==> src/rtl/alu_pkg.sv <==
// Shared definitions for the ALU control slice: opcodes, FSM states,
// unit enable indices and default widths.
package alu_pkg;

  localparam int W_DEF   = 4;
  localparam int OPW_DEF = 3;

  localparam logic [2:0] OP_AND = 3'd0;
  localparam logic [2:0] OP_OR  = 3'd1;
  localparam logic [2:0] OP_XOR = 3'd2;
  localparam logic [2:0] OP_ADD = 3'd3;
  localparam logic [2:0] OP_SUB = 3'd4;

  // Bit positions inside the one-hot enable vector
  localparam int U_AND  = 0;
  localparam int U_OR   = 1;
  localparam int U_XOR  = 2;
  localparam int U_ADD  = 3;
  localparam int U_SUB  = 4;
  localparam int NUNITS = 5;

  typedef enum logic [1:0] {
    IDLE = 2'd0,
    EXEC = 2'd1,
    DONE = 2'd2
  } state_t;

endpackage

==> src/rtl/alu_op_decode.sv <==
// Opcode to one-hot function-unit enable decoder with illegal-opcode flag.
// Purely combinational so it can be shared by wider ALU variants.
module alu_op_decode
  import alu_pkg::*;
#(
  parameter int OPW = OPW_DEF
) (
  input  logic [OPW-1:0]    op,
  output logic [NUNITS-1:0] en,
  output logic              illegal
);

  // Map each legal opcode onto exactly one unit; anything else lights none
  always_comb begin
    en      = '0;
    illegal = 1'b0;
    case (op)
      OPW'(OP_AND): en[U_AND] = 1'b1;
      OPW'(OP_OR):  en[U_OR]  = 1'b1;
      OPW'(OP_XOR): en[U_XOR] = 1'b1;
      OPW'(OP_ADD): en[U_ADD] = 1'b1;
      OPW'(OP_SUB): en[U_SUB] = 1'b1;
      default:      illegal   = 1'b1;
    endcase
  end

endmodule

==> src/rtl/alu_op_ctrl.sv <==
// Control and result stage for the 4-bit ALU function units. Accepts an
// operation, pulses one unit enable for a single cycle, captures the
// OR-combined unit result and holds it until downstream takes it.
module alu_op_ctrl
  import alu_pkg::*;
#(
  parameter int W   = W_DEF,
  parameter int OPW = OPW_DEF
) (
  input  logic           clk,
  input  logic           rst,
  input  logic           in_valid,
  output logic           in_ready,
  input  logic [OPW-1:0] Op,
  input  logic [W-1:0]   Ain,
  input  logic [W-1:0]   Bin,
  output logic [W-1:0]   A_out,
  output logic [W-1:0]   B_out,
  output logic           E_AND,
  output logic           E_OR,
  output logic           E_XOR,
  output logic           E_ADD,
  output logic           E_SUB,
  input  logic [W-1:0]   Y_in,
  input  logic           C_in,
  output logic           out_valid,
  input  logic           out_ready,
  output logic [W-1:0]   Y,
  output logic           C,
  output logic           Z,
  output logic           ERR
);

  state_t             state, state_nxt;
  logic [NUNITS-1:0]  dec_en;
  logic               dec_ill;
  logic [NUNITS-1:0]  en_p0;
  logic               ill_p0;
  logic               arith_p0;
  logic               accept;

  // Decode the incoming opcode so the enable can be registered at accept
  alu_op_decode #(.OPW(OPW)) u_decode (
    .op      (Op),
    .en      (dec_en),
    .illegal (dec_ill)
  );

  assign accept    = (state == IDLE) && in_valid;
  assign in_ready  = (state == IDLE);
  assign out_valid = (state == DONE);

  assign E_AND = en_p0[U_AND];
  assign E_OR  = en_p0[U_OR];
  assign E_XOR = en_p0[U_XOR];
  assign E_ADD = en_p0[U_ADD];
  assign E_SUB = en_p0[U_SUB];

  // State register; reset aborts any operation in flight
  always_ff @(posedge clk) begin
    if (rst) state <= IDLE;
    else     state <= state_nxt;
  end

  // Next-state logic: EXEC always lasts one cycle, DONE waits for out_ready
  always_comb begin
    state_nxt = state;
    case (state)
      IDLE:    if (in_valid)  state_nxt = EXEC;
      EXEC:                   state_nxt = DONE;
      DONE:    if (out_ready) state_nxt = IDLE;
      default:                state_nxt = IDLE;
    endcase
  end

  // Operand/enable capture at accept, result capture at the end of EXEC.
  // The enable register is loaded at accept and cleared after EXEC, so the
  // pulse is exactly one cycle regardless of downstream backpressure.
  always_ff @(posedge clk) begin
    if (rst) begin
      A_out    <= '0;
      B_out    <= '0;
      en_p0    <= '0;
      ill_p0   <= 1'b0;
      arith_p0 <= 1'b0;
      Y        <= '0;
      C        <= 1'b0;
      Z        <= 1'b0;
      ERR      <= 1'b0;
    end else begin
      if (accept) begin
        A_out    <= Ain;
        B_out    <= Bin;
        en_p0    <= dec_en;
        ill_p0   <= dec_ill;
        arith_p0 <= dec_en[U_ADD] | dec_en[U_SUB];
      end
      if (state == EXEC) begin
        en_p0 <= '0;
        if (ill_p0) begin
          Y   <= '0;
          C   <= 1'b0;
          Z   <= 1'b1;
          ERR <= 1'b1;
        end else begin
          Y   <= Y_in;
          C   <= arith_p0 & C_in;
          Z   <= (Y_in == '0);
          ERR <= 1'b0;
        end
      end
    end
  end

endmodule

==> config.mk <==
export PLATFORM = asap7
export DESIGN_NAME = alu_op_ctrl
export DESIGN_NICKNAME = d
export VERILOG_FILES = /design/src/rtl/alu_pkg.sv /design/src/rtl/alu_op_decode.sv /design/src/rtl/alu_op_ctrl.sv
export SDC_FILE = /design/constraint.sdc
export NUM_CORES = 1
export LEC_CHECK = 0
export ABC_AREA = 1
export BUFFER_PORTS_ARGS = -buffer_cell BUFx2_ASAP7_75t_R
export CAP_MARGIN = 20
export CORE_ASPECT_RATIO = 1.1
export CORE_UTILIZATION = 27
export CORNER = BC
export CTS_CLUSTER_SIZE = 12
export DETAILED_ROUTE_END_ITERATION = 7
export MAX_ROUTING_LAYER = M5
export PLACE_DENSITY = 0.58
export SLEW_MARGIN = 20
export SYNTH_ARGS = -nofsm -noshare
export SYNTH_HDL_FRONTEND = slang
export SYNTH_HIERARCHICAL = 1
export SYNTH_MINIMUM_KEEP_SIZE = 0
export SYNTH_SLANG_ARGS = --single-unit
==> constraint.sdc <==
# times in ps, capacitances in fF
create_clock -name clk -period 310 [get_ports clk]
set_input_delay 46.5 -clock clk [delete_from_list [all_inputs] [get_ports clk]]
set_output_delay 46.5 -clock clk [all_outputs]
set_load 0.5 [all_outputs]
======== Word-level counts from Yosys, hierarchy flattened ========
Index checks and enable logic that the tools add are counted.
storage, ports and cells
  flip-flop bits (word level) ............. 24
  input bits .............................. 20
  output and inout port bits .............. 22
  logic and storage cells ................. 40
operators by class
  equal/unequal tests ..................... 8
  mux-type cells .......................... 13
  bitwise gates (word level) .............. 2
  reduce and logical (&&, ||, !) cells .... 7
operator list
  kind                                                 number
  two-way mux 1 bit                                    9
  equality test 3 x 2 -> 1 bit, second input constant  2
  case mux 2 bit (3 select lines)                      1
  OR reduction 5 bit                                   1
  logical NOT 4 bit                                    1
  two-way mux 2 bit                                    2
  two-way mux 4 bit                                    1
  equality test 3 x 1 -> 1 bit, second input constant  1
  equality test 3 bit, second input constant           1
  logical NOT 3 bit                                    1
  equality test 2 x 1 -> 1 bit, second input constant  1
  equality test 2 bit, second input constant           1
  logical NOT 2 bit                                    1
  != test 2 x 1 -> 1 bit, second input constant        1
  != test 2 bit, second input constant                 1
  AND reduction 2 bit                                  1
  OR reduction 2 bit                                   1
  bitwise AND 1 bit                                    1
  logical AND 1 bit                                    1
  OR 1 bit                                             1

======== Logic depth before layout (Yosys ltp) ========
Gate-level depths: netlist of run 1.
  depth in word-level cells ............... 3
  depth in mapped cells ................... 6
  mapped depth without buffers ............ 6

======== Hierarchy ========
Netlist of run 1, hierarchy kept.
modules (own cells, without submodules)
  module         times used  cells an instance  area an instance (um^2)  seq. area each (um^2)
  alu_op_ctrl    1           137                17.919                   6.998
  alu_op_decode  1           10                 1.166                    0.000

======== Worst setup path after synthesis of run 1 ========
OpenSTA, ideal clock, no wires.
  path kind ............................... register to register
  start ................................... register state[0]
  end ..................................... register A_out[0]
  setup time .............................. 15.4 ps
  arrival time ............................ 130.6 ps
  data required time ...................... 294.6 ps
  slack ................................... 163.9 ps
  cell stages (with the launch flop) ...... 5
  buffers on the path ..................... 1
  clock period less this slack ............ 146.1 ps
  cells stage by stage .................... DFFHQNx1 -> NAND3x2 -> BUFx4f -> OAI21x1 -> NOR2x2
on the way
  word-level cells in the longest chain between the ends .. 2
RTL lines
  what                    RTL line           text
  start, declared         alu_op_ctrl.sv:34  state_t state, state_nxt;
  start signal, assigned  alu_op_ctrl.sv:62  else state <= state_nxt;
  logical NOT 2 bit       alu_op_ctrl.sv:49  assign accept = (state == IDLE) && in_valid;
  logical AND 1 bit       alu_op_ctrl.sv:49
  end signal, assigned    alu_op_ctrl.sv:92  A_out <= Ain;
  end, declared           alu_op_ctrl.sv:17  output logic [W-1:0] A_out,
Every way passes these cells.
A chain may end at the register's enable or synchronous reset.

======== Worst setup path after layout of run 1 ========
  start ................................... register state[1]
  end ..................................... output in_ready
on the way
  word-level cells in the longest chain between the ends .. 1
RTL lines
  what               RTL line           text
  logical NOT 2 bit  alu_op_ctrl.sv:50  assign in_ready = (state == IDLE);
  end, declared      alu_op_ctrl.sv:13  output logic in_ready,
Every way passes these cells.

==> impl_metrics.env, run 1 <==
export IMPL_status="finished, final reports clean"
export IMPL_crit_fanout=6
export IMPL_final_max_slew_violation_count=0
export IMPL_arrival_ps=146
export IMPL_maxCapViolations=0
export IMPL_die_w_um=10.02
export IMPL_synthSimpleGateAreaFrac=0.3476
export IMPL_drtAntennaViolNets=0
export IMPL_tightestPinTransition_ps=108.4
export IMPL_ir_worst_vdd_v=0.002398
export IMPL_rr_worst_depth=4
export IMPL_routed_wl_um=301
export IMPL_die_h_um=10.82
export IMPL_synth_compound_area_frac=0.1566
export IMPL_drc_errors=0
export IMPL_setup_tns_ps=0
export IMPL_avgSynthCellArea_um2=0.1298
export IMPL_nets=207
export IMPL_synth_comb_area_leader="simple AND/OR/NAND/NOR gates"
export IMPL_fin_crit_sh=0.6199
export IMPL_maxSlewHeadroom=0.6612
export IMPL_seq_area_frac_synth=0.3667
export IMPL_rsz0062_at_grt="false"
export IMPL_power_density_nw_per_um2=10620
export IMPL_clock_latency_ps=36
export IMPL_fp_coreArea_um2=68.58
export IMPL_synth_area_leader_cell="DFFHQNx1"
export IMPL_critPathKind="reg2out"
export IMPL_postCtsHoldBufs=0
export IMPL_num_rows=32
export IMPL_required_ps=264
export IMPL_track_usage=0.04888
export IMPL_wire_per_inst_um=1.209
export IMPL_die_area_um2=108.4
export IMPL_n_antenna_cell=0
export IMPL_skew_ps=2.719
export IMPL_numPortBuffers=41
export IMPL_hold_viol_final=0
export IMPL_start_util=0.2783
export IMPL_n_fill_cell=373
export IMPL_vias=1153
export IMPL_drt_pass1_iter_count=2
export IMPL_cts_tree="done"
export IMPL_ioPinCount=42
export IMPL_cp_start_kind="flip-flop"
export IMPL_postCtsSetupRepairBufs=0
export IMPL_clock_sinks=24
export IMPL_final_core_utilization=0.3399
export IMPL_dr_first_iter_drc_count=8
export IMPL_ctsResizeCount=0
export IMPL_synth_top_area_frac=0.3667
export IMPL_routed_via_density=4.631
export IMPL_grt_pass1_vias=1210
export IMPL_synth_cell_types=21
export IMPL_numCtsBuffers=3
export IMPL_finalCriticalPeriod_ps=192.2
export IMPL_place_gp_congestion=0.5146
export IMPL_fmax_mhz=5204
export IMPL_ys_warn_count=33
export IMPL_root_buffer="BUFx2"
export IMPL_gr_total_overflow=0
export IMPL_synthXorXnorAreaFrac=0
export IMPL_htreeDepth=1
export IMPL_drive_gt1_frac=0.3784
export IMPL_finalSetupViolations=0
export IMPL_endpoint_kind="output pin"
export IMPL_synth_area_um2=19.09
export IMPL_path_clk_slew_ps=29
export IMPL_hold_class="in2reg"
export IMPL_grt_max_degree=17
export IMPL_synth_nets=167
export IMPL_syn2layout_area_growth_pct=22.16
export IMPL_hpwl_um=252
export IMPL_yosys_register_bits=24
export IMPL_leakage_nw=12.78
export IMPL_synth_area_top_cells="DFFHQNx1 37%, NOR2x2 11%, OAI21x1 11%"
export IMPL_yosys_area_share_adder=0
export IMPL_cts_path_max_buffers=2
export IMPL_min_path_cells=2
export IMPL_syn_inst=147
export IMPL_grt_pass1_wl_um=507
[cells in the final DEF (no fill, tap or decap), drive strengths merged]
master  Yosys  final
AO21        1      1
BUF         6     44
OR2         1      1
OAI21      18     18
NOR3        3      3
NAND2      16     16
NAND3       3      3
AOI21       6      6
INV        35     35
OA21        1      1
DFFHQN     24     24
NOR2       33     33
[per-layer routing]
metal | global-route usage | wire, um
M2 | 0.08322 | 124
M5 | 0.02364 | 25
M7 | - | 0
M3 | 0.06509 | 128
M4 | 0.01365 | 22
M6 | - | 0
[state kept, by name, indices dropped and copies added (netlist names), 2 cells and up]
signal / count
Y: 4
B_out: 4
A_out: 4
state: 2
en_p0: 5
[final timing paths]
| kind | from | endpoint | slack, ps |
|---|---|---|---|
| setup / recovery | state[1] | in_ready | 118 |
| hold / removal | rst | state[1] | 20 |
| setup reg to reg | state[1] | B_out[0] | 138 |
| hold reg to reg | ERR | ERR | 46 |
[cells in the mapped netlist]
cell type and instances:
NAND3x1 2, NAND3x2 1, NOR2x1 18, OAI21x1 18, AO21x1 1, DFFHQNx1 24
NAND2x2 5, NAND2x1 11, OA21x2 1, NOR3x1 3, INVx2 1, INVx4 1
OR2x2 1, BUFx12f 1, INVx1 32, NOR2x2 15, BUFx3 2, INVx3 1
AOI21x1 6, BUFx6f 2, BUFx4f 1
[final cells by class]
class / count / area, um2 / share of cell area
multi-input combinational: 82 / 9.623 / 0.4128
tap: 64 / 1.866 / 0.08005
sequential: 24 / 6.998 / 0.3002
clock buffer: 3 / 0.2187 / 0.009381
inverter: 35 / 1.618 / 0.06942
timing repair buffer: 41 / 2.989 / 0.1282
[metrics by stage]
| step | hold WS [ps] | total power (W) | std cells | cell area (um2) | setup WS [ps] |
|---|---|---|---|---|---|
| after CTS | 19.67 | 0.0002507 | 249 | 23.31 | 116.7 |
| final | 19.94 | 0.0002476 | 249 | 23.31 | 117.8 |
| after detailed placement | 45.20 | 0.0002052 | 246 | 23.09 | 119.4 |
| after global placement | 45.85 | 0.0002050 | 246 | 23.09 | 120.5 |
| after global routing | 19.35 | 0.0002563 | 249 | 23.31 | 111.6 |
| after floorplan | 44.06 | 0.0001901 | 147 | 19.09 | 163.9 |
[power by group]
group / switching [W] / leakage [nW] / internal (W)
logic: 0.0000412 / 8.75 / 0.0000274
registers: 0.00000424 / 3.90 / 0.000127
clock network: 0.0000348 / 0.130 / 0.0000133
[critical path, cell delays in order, from the launching register on]
cell,delay [ps]
DFFHQNx1,66
NAND2x2,21
INVx1,8
BUFx2,14
[cell families after synthesis]
family	after synthesis
buf+inv	41
compound gates	26
flops	24
simple gates	56
(Power assumes the default switching activity.)
==> run 2: changes to the inputs <==
- ABC_AREA: 1 -> 0
- PLACE_DENSITY: 0.58 -> 0.61
- clock period: 310 -> 161 ps (I/O delays scaled with it)
==> run 2 against run 1 <==
Power up 91%; count of clock-buffer cells in the layout grew 1; global-route usage increased by 0.30 points; design area fell by 11%; die area decreased by 16%; non-clock buffer count is 14 higher; clock power up 130%; largest power group unchanged; largest cell class is now sequential cells; final cell count fell by 9.6%; critical path depth up 1; utilization rose by 4.4 points; critical endpoint is now out_valid; synthesized cell count decreased by 22%.
==> impl_metrics.env, run 2 <==
export IMPL_routed_wl_um=289
export IMPL_hpwl_um=231.1
export IMPL_die_area_um2=90.90
export IMPL_grt_max_degree=14
export IMPL_track_usage=0.05191
export IMPL_drt_pass1_iter_count=4
export IMPL_arrival_ps=131
export IMPL_drc_errors=0
export IMPL_largest_register="en_p0"
export IMPL_hold_class="in2reg"
export IMPL_maxSlewHeadroom=0.8731
export IMPL_cp_start_kind="flip-flop"
export IMPL_grt_pass1_vias=1151
export IMPL_final_cell_mix="49 x BUFx2, 24 x DFFHQNx1, 23 x INVx1, 15 x NAND2x1, 14 x OA211x2"
export IMPL_rsz0062_at_grt="false"
export IMPL_routed_via_density=5.058
export IMPL_hold_ws_ps=1.824
export IMPL_power_density_nw_per_um2=22920
export IMPL_root_buffer="BUFx2"
export IMPL_yosys_most_used_dff="DFFHQNx1"
export IMPL_leakage_nw=12.43
export IMPL_cts_path_max_buffers=2
export IMPL_die_w_um=9.182
export IMPL_synth_nets=135
export IMPL_status="finished, final reports clean"
export IMPL_num_rows=28
export IMPL_synth_top_area_frac=0.4567
export IMPL_synthArstFlopShare=0
export IMPL_clock_sinks=24
export IMPL_dr_first_iter_drc_count=35
export IMPL_synth_area_leader_cell="DFFHQNx1"
export IMPL_tightestPinTransition_ps=40.61
export IMPL_maxCapViolations=0
export IMPL_finalSetupViolations=0
export IMPL_vias=1138
export IMPL_place_gp_congestion=0.5341
export IMPL_endpoint_kind="output pin"
export IMPL_skew_ps=3.238
export IMPL_synth_cell_types=22
export IMPL_numPortBuffers=41
export IMPL_numCtsBuffers=3
export IMPL_critPathKind="reg2out"
export IMPL_syn_inst=115
export IMPL_drive_gt1_frac=0.5503
export IMPL_fmax_mhz=6443
export IMPL_ys_warn_count=33
export IMPL_fp_coreArea_um2=53.89
export IMPL_hold_viol_final=0
export IMPL_die_h_um=9.900
export IMPL_nets=190
export IMPL_largest_reg_flops=5
export IMPL_avgSynthCellArea_um2=0.1333
export IMPL_ys_top_cells_by_count="24 x DFFHQNx1, 24 x INVx1, 15 x NAND2x1"
export IMPL_fin_crit_sh=0.9640
export IMPL_yosys_register_bits=24
export IMPL_start_util=0.2844
export IMPL_n_antenna_cell=0
export IMPL_finalCriticalPeriod_ps=155.2
export IMPL_final_max_slew_violation_count=0
export IMPL_worst_slack_ps=5.790
export IMPL_setup_tns_ps=0
export IMPL_syn2layout_area_growth_pct=34.92
export IMPL_gr_total_overflow=0
export IMPL_cts_tree="done"
export IMPL_ir_worst_vdd_v=0.004265
export IMPL_ioPinCount=42
export IMPL_grt_pass1_wl_um=484
export IMPL_final_common_cell="BUFx2"
export IMPL_required_ps=137
export IMPL_synth_area_top_cells="DFFHQNx1 46%, OA211x2 11%, NAND2x1 8.6%"
export IMPL_seq_area_frac_synth=0.4567
export IMPL_post_place_ws_ps=19.76
export IMPL_htreeDepth=1
export IMPL_synth_area_um2=15.32
export IMPL_crit_fanout=6
export IMPL_path_clk_slew_ps=31
export IMPL_wire_per_inst_um=1.284
export IMPL_clock_latency_ps=36
export IMPL_drtAntennaViolNets=0
## run 2: logic make-up (layout without fill, tap and decap cells)
kind of cell           after synthesis  count (layout)  share of synthesized area
and+or+nand+nor                     32              32                     0.2093
DFF                                 24              24                     0.4567
AOI/OAI and AO/OA                   25              25                     0.1884
buffers and inverters               34              88                     0.1456
## run 2: area by class of cell
| cell class | instances | area [um2] |
|---|---|---|
| well taps | 56 | 1.633 |
| flip-flops and latches | 24 | 6.998 |
| repair buffers | 55 | 4.257 |
| clock buffers | 4 | 0.3353 |
| multi-input cells | 57 | 6.094 |
| inverters | 29 | 1.356 |
| fillers | 284 | 33.21 |
## run 2: report_power, final
part | internal [W] | total [W] | switching [W]
sequential | 0.000246 | 0.000256 | 0.0000104
combinational | 0.0000620 | 0.000108 | 0.0000461
clock | 0.0000405 | 0.000110 | 0.0000691
## run 2: routing by layer
metal,GRT usage,vias up,wire length (um),share of wire
M2,0.08002,571,111,0.38
M6,-,0,0,0
M1,-,484,-,-
M5,0.01784,0,18,0.062
M3,0.07971,57,137,0.47
M4,0.01722,26,21,0.073
M7,-,-,0,0
## run 2: critical path, stage by stage (launching register included)
cell,delay (ps)
DFFHQNx1,42
BUFx3,20
INVx2,7
AND2x2,14
BUFx2,12
## run 2: stage by stage
stage               area [um2]  cells  utilization  power [W]
global placement         19.70    213       0.3655  0.0003685
finish                   20.67    225       0.3837  0.0004738
global route             20.67    225       0.3837  0.0004885
CTS                      20.59    224       0.3820  0.0004776
floorplan                15.32    115            -  0.0003373
detailed placement       19.70    213       0.3655  0.0003683
## run 2: final timing paths
kind | depth (start not counted) | slack (ps) | start | to
setup / recovery | 4 | 6 | state[1] | out_valid
hold / removal | 2 | 2 | C_in | C
setup reg to reg | 5 | 23 | state[1] | en_p0[4]
hold reg to reg | 1 | 42 | Z | Z
## run 2: repair_timing
action / in CTS / in global routing
cloned: 0 / 0
hold buffers: 5 / 0
setup buffers: 2 / 1
endpoints found under the hold margin: 7 / 0
endpoints found under the setup margin: 2 / 1
resized for setup: 1 / 0
